### config.mk
export PLATFORM = asap7
export DESIGN_NAME = abs_dif_arbiter
export DESIGN_NICKNAME = d
export VERILOG_FILES = /design/src/rtl/abs_dif_arbiter.sv
export SDC_FILE = /design/constraint.sdc
export NUM_CORES = 1
export LEC_CHECK = 0
export BUFFER_PORTS_ARGS = -buffer_cell BUFx2_ASAP7_75t_R
export CAP_MARGIN = 25
export CORE_UTILIZATION = 43
export CORNER = BC
export DETAILED_ROUTE_END_ITERATION = 10
export GPL_ROUTABILITY_DRIVEN = 0
export PLACE_DENSITY = 0.78
export SYNTH_ARGS = -nofsm -noshare
export SYNTH_HDL_FRONTEND = slang
export SYNTH_SLANG_ARGS = --single-unit
### constraint.sdc
# times in ps, capacitances in fF
create_clock -name clk -period 232 [get_ports clk]
set_input_delay 11.6 -clock clk [delete_from_list [all_inputs] [get_ports clk]]
set_output_delay 11.6 -clock clk [all_outputs]
set_load 5 [all_outputs]
### src/rtl/abs_dif_arbiter.sv
// Two-requester round-robin front end sharing one combinational |a-b| unit.
// One transaction in flight at a time: IDLE accepts, CALC computes, RESP holds the result.

module abs_dif (
    input  logic [3:0] a,
    input  logic [3:0] b,
    output logic [3:0] y
);
    assign y = (a >= b) ? (a - b) : (b - a);
endmodule

module abs_dif_arbiter #(
    parameter int CNT_W = 8
) (
    input  logic             clk,
    input  logic             rst_n,
    input  logic             req0_valid,
    input  logic [3:0]       req0_a,
    input  logic [3:0]       req0_b,
    output logic             req0_ready,
    input  logic             req1_valid,
    input  logic [3:0]       req1_a,
    input  logic [3:0]       req1_b,
    output logic             req1_ready,
    output logic             rsp_valid,
    input  logic             rsp_ready,
    output logic [3:0]       rsp_out,
    output logic             rsp_id,
    output logic             busy,
    output logic [CNT_W-1:0] cnt0,
    output logic [CNT_W-1:0] cnt1
);
    typedef enum logic [1:0] {IDLE, CALC, RESP} state_t;

    state_t     state_q, state_d;
    logic       last_q, last_d;
    logic [3:0] a_q, a_d;
    logic [3:0] b_q, b_d;
    logic       id_q, id_d;
    logic [3:0] rsp_out_q, rsp_out_d;
    logic       rsp_id_q, rsp_id_d;
    logic       rsp_valid_q, rsp_valid_d;

    logic       grant0, grant1;
    logic       rsp_fire;
    logic [3:0] abs_y;
    logic [1:0][CNT_W-1:0] cnt_all;

    // On a tie the requester that was not served last wins.
    always_comb begin
        grant0 = 1'b0;
        grant1 = 1'b0;
        if (state_q == IDLE) begin
            grant0 = req0_valid && (!req1_valid || last_q);
            grant1 = req1_valid && (!req0_valid || !last_q);
        end
    end

    assign req0_ready = grant0;
    assign req1_ready = grant1;
    assign rsp_fire   = (state_q == RESP) && rsp_ready;

    abs_dif u_abs_dif (
        .a (a_q),
        .b (b_q),
        .y (abs_y)
    );

    always_comb begin
        state_d     = state_q;
        last_d      = last_q;
        a_d         = a_q;
        b_d         = b_q;
        id_d        = id_q;
        rsp_out_d   = rsp_out_q;
        rsp_id_d    = rsp_id_q;
        rsp_valid_d = rsp_valid_q;
        case (state_q)
            IDLE: begin
                if (grant0) begin
                    a_d     = req0_a;
                    b_d     = req0_b;
                    id_d    = 1'b0;
                    state_d = CALC;
                end else if (grant1) begin
                    a_d     = req1_a;
                    b_d     = req1_b;
                    id_d    = 1'b1;
                    state_d = CALC;
                end
            end
            CALC: begin
                rsp_out_d   = abs_y;
                rsp_id_d    = id_q;
                rsp_valid_d = 1'b1;
                state_d     = RESP;
            end
            RESP: begin
                if (rsp_ready) begin
                    rsp_valid_d = 1'b0;
                    last_d      = rsp_id_q;
                    state_d     = IDLE;
                end
            end
            default: state_d = IDLE;
        endcase
    end

    always_ff @(posedge clk) begin
        if (!rst_n) begin
            state_q     <= IDLE;
            last_q      <= 1'b1;
            a_q         <= 4'd0;
            b_q         <= 4'd0;
            id_q        <= 1'b0;
            rsp_out_q   <= 4'd0;
            rsp_id_q    <= 1'b0;
            rsp_valid_q <= 1'b0;
        end else begin
            state_q     <= state_d;
            last_q      <= last_d;
            a_q         <= a_d;
            b_q         <= b_d;
            id_q        <= id_d;
            rsp_out_q   <= rsp_out_d;
            rsp_id_q    <= rsp_id_d;
            rsp_valid_q <= rsp_valid_d;
        end
    end

    // Per-requester saturating service counters, bumped on the response handshake.
    generate
        for (genvar gi = 0; gi < 2; gi++) begin : g_cnt
            logic [CNT_W-1:0] cnt_q, cnt_d;

            always_comb begin
                cnt_d = cnt_q;
                if (rsp_fire && (rsp_id_q == 1'(gi)) && (cnt_q != {CNT_W{1'b1}}))
                    cnt_d = cnt_q + CNT_W'(1);
            end

            always_ff @(posedge clk) begin
                if (!rst_n) cnt_q <= '0;
                else        cnt_q <= cnt_d;
            end

            assign cnt_all[gi] = cnt_q;
        end
    endgenerate

    assign cnt0      = cnt_all[0];
    assign cnt1      = cnt_all[1];
    assign rsp_valid = rsp_valid_q;
    assign rsp_out   = rsp_out_q;
    assign rsp_id    = rsp_id_q;
    assign busy      = (state_q != IDLE);
endmodule

### asap7_excerpts/config.mk
# Some lines of asap7/config.mk
# The design's config.mk overrides what is set with ?=.
export DONT_USE_CELLS          = *x1p*_ASAP7* *xp*_ASAP7*
export DONT_USE_CELLS          += SDF* ICG*
export MIN_ROUTING_LAYER       ?= M2
export MIN_CLK_ROUTING_LAYER   ?= M4
export MAX_ROUTING_LAYER       ?= M7
### asap7_excerpts/tech.lef
# Some lines of asap7/lef/asap7_tech_1x_201209.lef
LAYER M1
  TYPE ROUTING ;
  DIRECTION VERTICAL ;
  PITCH 0.036 ;
  WIDTH 0.018 ;
END M1
LAYER M2
  TYPE ROUTING ;
  DIRECTION HORIZONTAL ;
  WIDTH 0.018 ;
  PITCH 0.045 0.036 ;
END M2
LAYER M3
  TYPE ROUTING ;
  DIRECTION VERTICAL ;
  PITCH 0.036 ;
  WIDTH 0.018 ;
END M3
LAYER M4
  TYPE ROUTING ;
  DIRECTION HORIZONTAL ;
  PITCH 0.048 ;
  WIDTH 0.024 ;
END M4
LAYER M5
  TYPE ROUTING ;
  DIRECTION VERTICAL ;
  PITCH 0.048 ;
  WIDTH 0.024 ;
END M5
LAYER M6
  TYPE ROUTING ;
  DIRECTION HORIZONTAL ;
  PITCH 0.064 ;
  WIDTH 0.032 ;
END M6
LAYER M7
  TYPE ROUTING ;
  DIRECTION VERTICAL ;
  PITCH 0.064 ;
  WIDTH 0.032 ;
  TYPE ROUTING ;
  DIRECTION VERTICAL ;
END M7
# Some lines of asap7/lef/asap7sc7p5t_28_R_1x_220121a.lef
SITE asap7sc7p5t
  CLASS CORE ;
  SIZE 0.054 BY 0.270 ;
END asap7sc7p5t
### asap7_excerpts/setRC.tcl
# Some lines of asap7/setRC.tcl
# Resistance in kohm and capacitance in fF, per um of wire. Final timing uses extracted values instead.
set_layer_rc -layer M2 -resistance 4.62311E-02 -capacitance 1.84542E-01
set_layer_rc -layer M3 -resistance 3.63251E-02 -capacitance 1.53955E-01
set_layer_rc -layer M4 -resistance 2.03083E-02 -capacitance 1.89434E-01
set_layer_rc -layer M5 -resistance 1.93005E-02 -capacitance 1.71593E-01
set_layer_rc -layer M6 -resistance 1.18619E-02 -capacitance 1.76146E-01
set_layer_rc -layer M7 -resistance 1.25311E-02 -capacitance 1.47030E-01
set_wire_rc -signal -resistance 3.23151E-02 -capacitance 1.73323E-01
set_wire_rc -clock -resistance 5.13971E-02 -capacitance 1.44549E-01
### asap7_excerpts/cells.lib
/* Parts of the Liberty data used for synthesis and timing (excerpt, values as in the source).
   Cells: for some kinds of gate, the type with the most instances after synthesis. Some cells of
   the worst setup path after layout are included. Delay tables are given for some arcs of that
   path, cut to the rows and columns near its slews and loads. Where several tables fit an arc's
   edges, the slowest sets its delay; tables that set no delay on this path are left out. All files
   have the units and conditions of the first. Other cells, attributes and tables are omitted. */
/* asap7/lib/NLDM/asap7sc7p5t_INVBUF_RVT_FF_nldm_220122.lib.gz */
library (asap7sc7p5t_INVBUF_RVT_FF_nldm_211120) {
  delay_model : table_lookup;
  capacitive_load_unit (1,ff);
  leakage_power_unit : "1pW";
  time_unit : "1ps";
  voltage_unit : "1V";
  nom_temperature : 0;
  nom_voltage : 0.77;
  operating_conditions (PVT_0P77V_0C) {
    process : 1;
    temperature : 0;
    voltage : 0.77;
  }
  lu_table_template (delay_template_7x7_x1) {
    variable_1 : input_net_transition;
    variable_2 : total_output_net_capacitance;
  }
  cell (INVx1_ASAP7_75t_R) {
    area : 0.04374;
    leakage_power () {
      value : 32.6162;
    }
    pin (Y) {
      direction : output;
      function : "!A";
      timing () {
        related_pin : "A";
        timing_sense : negative_unate;
        timing_type : combinational;
        cell_rise (delay_template_7x7_x1) {
          index_1 ("20, 40, 80");
          index_2 ("1.44, 2.88");
          values ( \
            "11.5546, 16.0743", \
            "15.3862, 21.4407", \
            "20.7902, 28.861" \
          );
        }
      }
    }
    pin (A) {
      direction : input;
      capacitance : 0.683716;
      rise_capacitance : 0.683678;
      fall_capacitance : 0.683716;
    }
  }
}
/* asap7/lib/NLDM/asap7sc7p5t_OA_RVT_FF_nldm_211120.lib.gz */
library (asap7sc7p5t_OA_RVT_FF_nldm_211120) {
  lu_table_template (delay_template_7x7_x1) {
    variable_1 : input_net_transition;
    variable_2 : total_output_net_capacitance;
  }
  cell (OA211x2_ASAP7_75t_R) {
    area : 0.11664;
    leakage_power () {
      value : 109.87;
    }
    pin (Y) {
      direction : output;
      function : "(A1 * B * C) + (A2 * B * C)";
      timing () {
        related_pin : "A2";
        timing_sense : positive_unate;
        timing_type : combinational;
        cell_fall (delay_template_7x7_x1) {
          index_1 ("5, 10, 20");
          index_2 ("1.44, 2.88");
          values ( \
            "22.2619, 25.0591", \
            "23.5575, 26.3436", \
            "26.6167, 29.4031" \
          );
        }
      }
    }
    pin (A1) {
      direction : input;
      capacitance : 0.541166;
      rise_capacitance : 0.536639;
      fall_capacitance : 0.541166;
    }
    pin (A2) {
      direction : input;
      capacitance : 0.570419;
      rise_capacitance : 0.570067;
      fall_capacitance : 0.570419;
    }
    pin (B) {
      direction : input;
      capacitance : 0.437017;
      rise_capacitance : 0.437017;
      fall_capacitance : 0.430291;
    }
    pin (C) {
      direction : input;
      capacitance : 0.447261;
      rise_capacitance : 0.447261;
      fall_capacitance : 0.439142;
    }
  }
  cell (OA33x2_ASAP7_75t_R) {
    area : 0.1458;
    pin (Y) {
      direction : output;
      function : "(A1 * B1) + (A1 * B2) + (A1 * B3) + (A2 * B1) + (A2 * B2) + (A2 * B3) + (A3 * B1) + (A3 * B2) + (A3 * B3)";
      timing () {
        related_pin : "A3";
        timing_sense : positive_unate;
        timing_type : combinational;
        when : "(!A1 * !A2 * B1 * B2 * B3)";
        cell_fall (delay_template_7x7_x1) {
          index_1 ("10, 20");
          index_2 ("1.44, 2.88");
          values ( \
            "29.5233, 32.5743", \
            "32.1521, 35.2002" \
          );
        }
      }
    }
    pin (A1) {
      direction : input;
      capacitance : 0.578531;
      rise_capacitance : 0.577624;
      fall_capacitance : 0.578531;
    }
    pin (A2) {
      direction : input;
      capacitance : 0.549407;
      rise_capacitance : 0.548142;
      fall_capacitance : 0.549407;
    }
    pin (A3) {
      direction : input;
      capacitance : 0.613542;
      rise_capacitance : 0.613542;
      fall_capacitance : 0.606359;
    }
    pin (B1) {
      direction : input;
      capacitance : 0.612837;
      rise_capacitance : 0.605274;
      fall_capacitance : 0.612837;
    }
    pin (B2) {
      direction : input;
      capacitance : 0.593412;
      rise_capacitance : 0.585787;
      fall_capacitance : 0.593412;
    }
    pin (B3) {
      direction : input;
      capacitance : 0.648884;
      rise_capacitance : 0.648884;
      fall_capacitance : 0.648572;
    }
  }
}
/* asap7/lib/NLDM/asap7sc7p5t_SIMPLE_RVT_FF_nldm_211120.lib.gz */
library (asap7sc7p5t_SIMPLE_RVT_FF_nldm_250407) {
  lu_table_template (delay_template_7x7) {
    variable_1 : input_net_transition;
    variable_2 : total_output_net_capacitance;
  }
  cell (MAJx2_ASAP7_75t_R) {
    area : 0.13122;
    pin (Y) {
      direction : output;
      function : "(A * B) + (A * C) + (B * C)";
      timing () {
        related_pin : "C";
        timing_sense : positive_unate;
        timing_type : combinational;
        when : "(A * !B)";
        cell_rise (delay_template_7x7) {
          index_1 ("40, 80");
          index_2 ("1.44, 2.88, 5.76");
          values ( \
            "23.0946, 25.7364, 30.2163", \
            "27.2113, 29.942, 34.5037" \
          );
        }
      }
    }
    pin (A) {
      direction : input;
      capacitance : 0.660089;
      rise_capacitance : 0.660089;
      fall_capacitance : 0.659783;
    }
    pin (B) {
      direction : input;
      capacitance : 1.2507;
      rise_capacitance : 1.23965;
      fall_capacitance : 1.2507;
    }
    pin (C) {
      direction : input;
      capacitance : 1.07706;
      rise_capacitance : 1.07451;
      fall_capacitance : 1.07706;
    }
  }
  cell (NOR2x1_ASAP7_75t_R) {
    area : 0.08748;
    pin (Y) {
      direction : output;
      function : "(!A * !B)";
      timing () {
        related_pin : "B";
        timing_sense : negative_unate;
        timing_type : combinational;
        cell_fall (delay_template_7x7) {
          index_1 ("20, 40");
          index_2 ("1.44, 2.88, 5.76");
          values ( \
            "11.4265, 15.6103, 22.5113", \
            "14.5169, 20.0074, 28.5541" \
          );
        }
      }
    }
    pin (A) {
      direction : input;
      capacitance : 1.08944;
      rise_capacitance : 1.05275;
      fall_capacitance : 1.08944;
    }
    pin (B) {
      direction : input;
      capacitance : 1.10419;
      rise_capacitance : 1.10419;
      fall_capacitance : 1.10223;
    }
  }
  cell (XNOR2x1_ASAP7_75t_R) {
    area : 0.17496;
    pin (Y) {
      direction : output;
      function : "(A * B) + (!A * !B)";
      timing () {
        related_pin : "A";
        timing_sense : positive_unate;
        timing_type : combinational;
        when : "B";
        cell_fall (delay_template_7x7) {
          index_1 ("5, 10, 20");
          index_2 ("0.72, 1.44, 2.88");
          values ( \
            "13.1358, 14.6932, 17.6057", \
            "14.6472, 16.2286, 19.1849", \
            "17.2066, 18.868, 21.9076" \
          );
        }
      }
    }
    pin (A) {
      direction : input;
      capacitance : 1.68122;
      rise_capacitance : 1.63658;
      fall_capacitance : 1.68122;
    }
    pin (B) {
      direction : input;
      capacitance : 1.69924;
      rise_capacitance : 1.68495;
      fall_capacitance : 1.69924;
    }
  }
}
/* asap7/lib/NLDM/asap7sc7p5t_SEQ_RVT_FF_nldm_220123.lib */
library (asap7sc7p5t_SEQ_RVT_FF_nldm_220123) {
  lu_table_template (delay_template_7x7) {
    variable_1 : input_net_transition;
    variable_2 : total_output_net_capacitance;
  }
  cell (DFFHQNx1_ASAP7_75t_R) {
    area : 0.2916;
    leakage_power () {
      value : 150.698;
    }
    pin (QN) {
      direction : output;
      function : "IQN";
      timing () {
        related_pin : "CLK";
        timing_sense : non_unate;
        timing_type : rising_edge;
        cell_fall (delay_template_7x7) {
          index_1 ("10, 20, 40");
          index_2 ("1.44, 2.88, 5.76");
          values ( \
            "37.3171, 43.095, 51.954", \
            "40.0331, 45.8049, 54.6668", \
            "43.9543, 49.7248, 58.5865" \
          );
        }
      }
    }
    pin (CLK) {
      direction : input;
      capacitance : 0.52201;
      rise_capacitance : 0.517449;
      fall_capacitance : 0.52201;
    }
    pin (D) {
      direction : input;
      capacitance : 0.62135;
      rise_capacitance : 0.62135;
      fall_capacitance : 0.619256;
    }
    ff (IQN,IQNN) {
      clocked_on : "CLK";
      next_state : "!D";
    }
  }
}
# --- Yosys cells after proc, flatten, opt, wreduce, memory -nomap -nowiden ---
# Cells that the tools add are included.
totals:
  ff_bits: 34
  in_bits: 21
  out_inout_bits: 25
  word_cells: 57
op_classes:
  n_addsub: 4
  magnitude_cmp: 1
  n_eq_ne: 6
  muxes: 15
  bitwise: 1
  n_reduce_logical: 20
ops:
  columns: ["operator", "count"]
  rows:
  - ["$mux 4", 5]
  - ["$add 8x1->8 const B", 2]
  - ["$ne 8x8->1 const B", 2]
  - ["$reduce_and 2->1", 4]
  - ["$sub 4x4->4", 2]
  - ["$logic_and 1x1->1", 7]
  - ["$mux 2", 3]
  - ["$pmux 2 s3", 1]
  - ["$reduce_bool 2->1", 3]
  - ["$mux 1", 5]
  - ["$ge 4x4->1", 1]
  - ["$logic_not 1->1", 3]
  - ["$ne 3x3->1 const B", 1]
  - ["$eq 2x1->1 const B", 1]
  - ["$eq 2x2->1 const B", 1]
  - ["$logic_not 2->1", 1]
  - ["$logic_or 1x1->1", 2]
  - ["$ne 2x2->1 const B", 1]
  - ["$pmux 1 s2", 1]
  - ["$not 1->1", 1]

# --- Depth between registers and ports, before layout ---
logic_depth:
  ltp_word: 7
  depth_mapped: 8
  mapped_depth_nobuf: 8

# --- Hierarchy ---
# A second synthesis with hierarchy kept.
hier_totals:
  hier_cells: 237
  area_unflattened_um2: 29.014
by_module_without_submodules:
  columns: ["module", "instances", "cells_each", "area_per_inst_um2", "seq_area_each_um2"]
  rows:
  - ["abs_dif_arbiter", 1, 205, 25.340, 9.914]
  - ["abs_dif", 1, 32, 3.674, 0.000]

# --- Worst setup path before layout ---
# No wires, ideal clock.
synth_timing:
  path_type: "register -> register"
  startpoint: "register b_q[1]"
  endpoint: "register rsp_out_q[2] (netlist: rsp_out[2])"
  setup_time_ps: 15.2
  arrival_time_ps: 198.3
  required_ps: 216.8
  slack_ps: 18.4
  path_stages_with_launch: 8
  n_path_buf: 0
  synth_period_minus_slack_ps: 213.6
  cell_sequence: "DFFHQNx1 -> INVx1 -> FAx1 -> MAJx2 -> OA211x2 -> AO21x1 -> XNOR2x2 -> OA211x2"
synth_between:
  elab_chain_len: 2
  word_cells_on_any_way: 4
  cone_classes: "add/sub: 2; order compare: 1; mux: 1"
synth_rtl:
  columns: ["element", "line", "source"]
  rows:
  - ["start: declaration", "38", "logic [3:0] b_q, b_d;"]
  - ["start signal: assignment", "114", "b_q <= 4'd0;"]
  - ["start signal: assignment", "123", "b_q <= b_d;"]
  - ["$sub 4x4->4 or $ge 4x4->1 (tied branches)", "9", "assign y = (a >= b) ? (a - b) : (b - a);"]
  - ["$mux 4 (*)", "9", null]
  - ["end signal: assignment", "125", "rsp_out_q <= rsp_out_d;"]
  - ["end: declaration", "40", "logic [3:0] rsp_out_q, rsp_out_d;"]
# Mark *: on every way between the ends. The rest lies on a longest branch, timed or not.
# A chain may end at the register's enable or synchronous reset.

# --- Worst setup path in the final report ---
layout_timing:
  startpoint: "register a_q[0]"
  endpoint: "register rsp_out_q[3] (netlist: rsp_out[3])"
layout_between:
  elab_chain_len: 2
  word_cells_on_any_way: 4
  cone_classes: "add/sub: 2; order compare: 1; mux: 1"
layout_rtl:
  columns: ["element", "line", "source"]
  rows:
  - ["start: declaration", "37", "logic [3:0] a_q, a_d;"]
  - ["start signal: assignment", "113", "a_q <= 4'd0;"]
  - ["start signal: assignment", "122", "a_q <= a_d;"]
  - ["$sub 4x4->4 or $ge 4x4->1 (tied branches)", "9", null]
  - ["$mux 4 (*)", "9", null]
# Marked as above.

# --- The excerpt's cells in the synthesized netlist ---
synth_cell_usage:
  columns: ["cell_type", "count", "total_area_um2"]
  rows:
  - ["INVx1", 45, 1.968]
  - ["DFFHQNx1", 34, 9.914]
  - ["OA211x2", 28, 3.266]
  - ["NOR2x1", 8, 0.700]
  - ["XNOR2x1", 3, 0.525]
  - ["OA33x2", 1, 0.146]
  - ["MAJx2", 1, 0.131]
  - ["types not in the excerpt (26)", 99, 10.454]
  - ["all cells", 219, 27.104]

# --- Worst setup path after layout, arc by arc ---
# Loads are pin plus wire capacitance. Wire resistance can move a delay away from a plain table lookup.
layout_launch:
  path_type: "register -> register"
  launch_clock_arrival_ps: 37.7
layout_arcs:
  columns: ["cell_type", "pins", "edge_in_out", "input_wire_delay_ps", "input_slew_ps", "load_fF", "cell_delay_ps", "t_out_ps"]
  rows:
  - ["DFFHQNx1", "CLK->QN", "rise->fall", 0.0, 23.5, 2.66, 45.6, 83.3]
  - ["INVx1", "A->Y", "fall->rise", 0.1, 24.0, 2.87, 17.0, 100.4]
  - ["NOR2x1", "B->Y", "rise->fall", 0.2, 22.4, 2.47, 14.8, 115.4]
  - ["FAx1", "CI->CON", "fall->rise", 0.2, 22.7, 3.32, 32.6, 148.2]
  - ["MAJx2", "C->Y", "rise->rise", 0.2, 53.5, 1.80, 25.1, 173.5]
  - ["OAI21x1", "A2->Y", "rise->fall", 0.1, 11.0, 2.23, 10.3, 183.9]
  - ["OA33x2", "A3->Y", "fall->fall", 0.1, 18.7, 2.06, 33.0, 217.1]
  - ["XNOR2x1", "A->Y", "fall->fall", 0.3, 13.9, 0.71, 15.6, 233.0]
  - ["OA211x2", "A2->Y", "fall->fall", 0.1, 8.9, 0.65, 21.7, 254.8]
layout_capture:
  arrival_time_ps: 254.8
  required_ps: 268.8
  slack_ps: 14.0

==> impl_metrics.toml <==
[sta]
max_freq_mhz = 4590
setup_slack_ps = 14.0
setup_violations = 0
finalMaxSlewViolations = 0
worst_pin_slew_ps = 72.8
timing.hold.ws_ps = 3.50
skew_ps = 2.94
finalSetupTns_ps = 0
fin_crit_ps = 218
fin_crit_sh_pct = 94.0
slew_headroom_pct = 77.3
finalHoldViolations = 0
rsz0062_at_grt = "false"

[setup_path]
crit_fanout = 4
worstSetupEndpointType = "register"
arrival_ps = 255
required_ps = 269
crit_path_start_kind = "register"
critPathKind = "register to register"

[final_layout]
nNetsFinal = 300
drive_above_1_share_pct = 47.7
diodes = 0
fin_cells = 335
syn_to_final_growth_pct = 22.4
final_cell_area_sq_um = 33.2
fill_cells = 345
utilization_pct = 53.8

[synth]
synth_flop_cell = "DFFHQNx1"
synth_commonest_cells = "INVx1, DFFHQNx1, OA211x2, NAND2x1, AO21x1"
synth_fp_nets = 242
syn_area_sq_um = 27.1
synth.most_common_cell = "INVx1"
synthArstFlopShare_pct = 0
yosys_warnings = 1
synth_area_leader_cell = "DFFHQNx1"
netlist_top_cells_area = "DFFHQNx1, OA211x2, INVx1, NAND2x1, AO21x1"
syn_area_per_cell_sq_um = 0.124
ys_ff_latch = 34
postSynthCellCount = 219
yosysUniqueCellTypes = 33
yosysTopAreaCellShare_pct = 36.6
seq_area_frac_synth_pct = 36.6

[clock_network]
clk_latency_ps = 38
cts_tree = "built"
cts_setup_buffers = 0
hold_buffers = 10
postCtsResizedCells = 0
cts.sinks = 34
path_clk_slew_ps = 23
htree_levels = 2
cts_buffers = 5
cts_root_buffer = "BUFx2"
clockBufferDepth = 2

[global_routing]
overflow = 0
grt.total_usage_pct = 6.12
grt_pass1_wl_um = 782
grt_max_degree = 31
grt_pass1_vias = 1864

[placed_design]
post-place-cells = 318
dp_slack_ps = 11.5
place_area_sq_um = 31.6
portBuffers = 45
dp_hpwl_um = 362

[flow_run]
maxCapViolations = 0

[drt]
wl_m4_um = 37
m3WireLength_um = 213
dr_total_vias = 1952
routed_wl_um = 470
dr.pass1.iters = 4
drc = 0
first_iter_violations = 28
wl_per_cell_um = 1.40
ant_nets = 0
avgViaCountPerCell = 5.83
wl_m2_um = 195

[die]
io_pins = 46
die_w_um = 9.94
core_sq_um = 61.7
num_rows = 29
die_h_um = 9.94
dieArea_sq_um = 98.8
start_util_pct = 43.9

[pwr]
total_power_uw = 579
ir_drop_v = 0.00442
total_leakage_power_nw = 20.7
power.density_mw_per_mm2 = 17500

[worst_hold_path]
min_path_type = "input port to register"

[status]
status = "completed"
-- per-layer routing --
layer	track usage [%]	part of all wire, %	vias to the layer above
M1	-	-	826
M4	2.77	7.9	28
M6	0	0	0
M2	13.2	41	1010
M3	11.4	45	88
M7	0	0	-
M5	2.67	4.9	0
-- path summary, 6_finish.rpt --
path              from          to  slack, ps  cells after the start
min          req0_b[3]      b_q[3]          3                      3
min reg2reg    cnt0[7]     cnt0[7]         49                      2
max             a_q[0]  rsp_out[3]         14                      8
max reg2reg     a_q[0]  rsp_out[3]         14                      8
-- placed cells by master (no fill, tap or decap), types with 8 or more instances in the layout --
cell type,Yosys,layout
AO21x1,11,11
INVx1,45,45
OA211x2,28,28
DFFHQNx1,34,34
BUFx2,3,60
NOR2x1,8,8
AND3x1,8,8
NAND2x1,16,16
AND2x2,10,10
-- cell families (layout without fill, tap and decap cells) --
family / after synthesis / after routing / synth area share, %
AO/OA/AOI/OAI: 53 / 53 / 21.8
XOR/XNOR: 10 / 10 / 6.08
adder cells (fa/ha/maj): 3 / 3 / 1.99
buffers and inverters: 54 / 112 / 10.4
flip-flops: 34 / 34 / 36.6
AND/OR/NAND/NOR: 65 / 65 / 23.2
-- state kept, by name (all words and copies together) (netlist names) --
signal	count
cnt0	8
cnt1	8
a_q	4
b_q	4
rsp_out	4
state_q	2
id_q	1
last_q	1
rsp_id	1
rsp_valid	1
-- final cells by class --
class / count / area, sq um / area share [%]
multi-input combinational: 131 / 14.4 / 43.3
sequential: 34 / 9.91 / 29.9
timing repair buffer: 58 / 4.27 / 12.9
inverter: 47 / 2.10 / 6.33
tap: 58 / 1.69 / 5.10
clock buffer: 7 / 0.831 / 2.50
-- worst max-delay path, cell delays in order, from the launching register on --
cell and delay (ps):
DFFHQNx1 46, INVx1 17, NOR2x1 15, FAx1 33
MAJx2 25, OAI21x1 10, OA33x2 33, XNOR2x1 16
OA211x2 22
-- power by group --
group	total, mW	switching [mW]	internal [mW]
clock	0.161	0.0737	0.0870
sequential	0.250	0.0111	0.239
combinational	0.169	0.0793	0.0895
No activity file was read; power rests on OpenSTA's default activity.
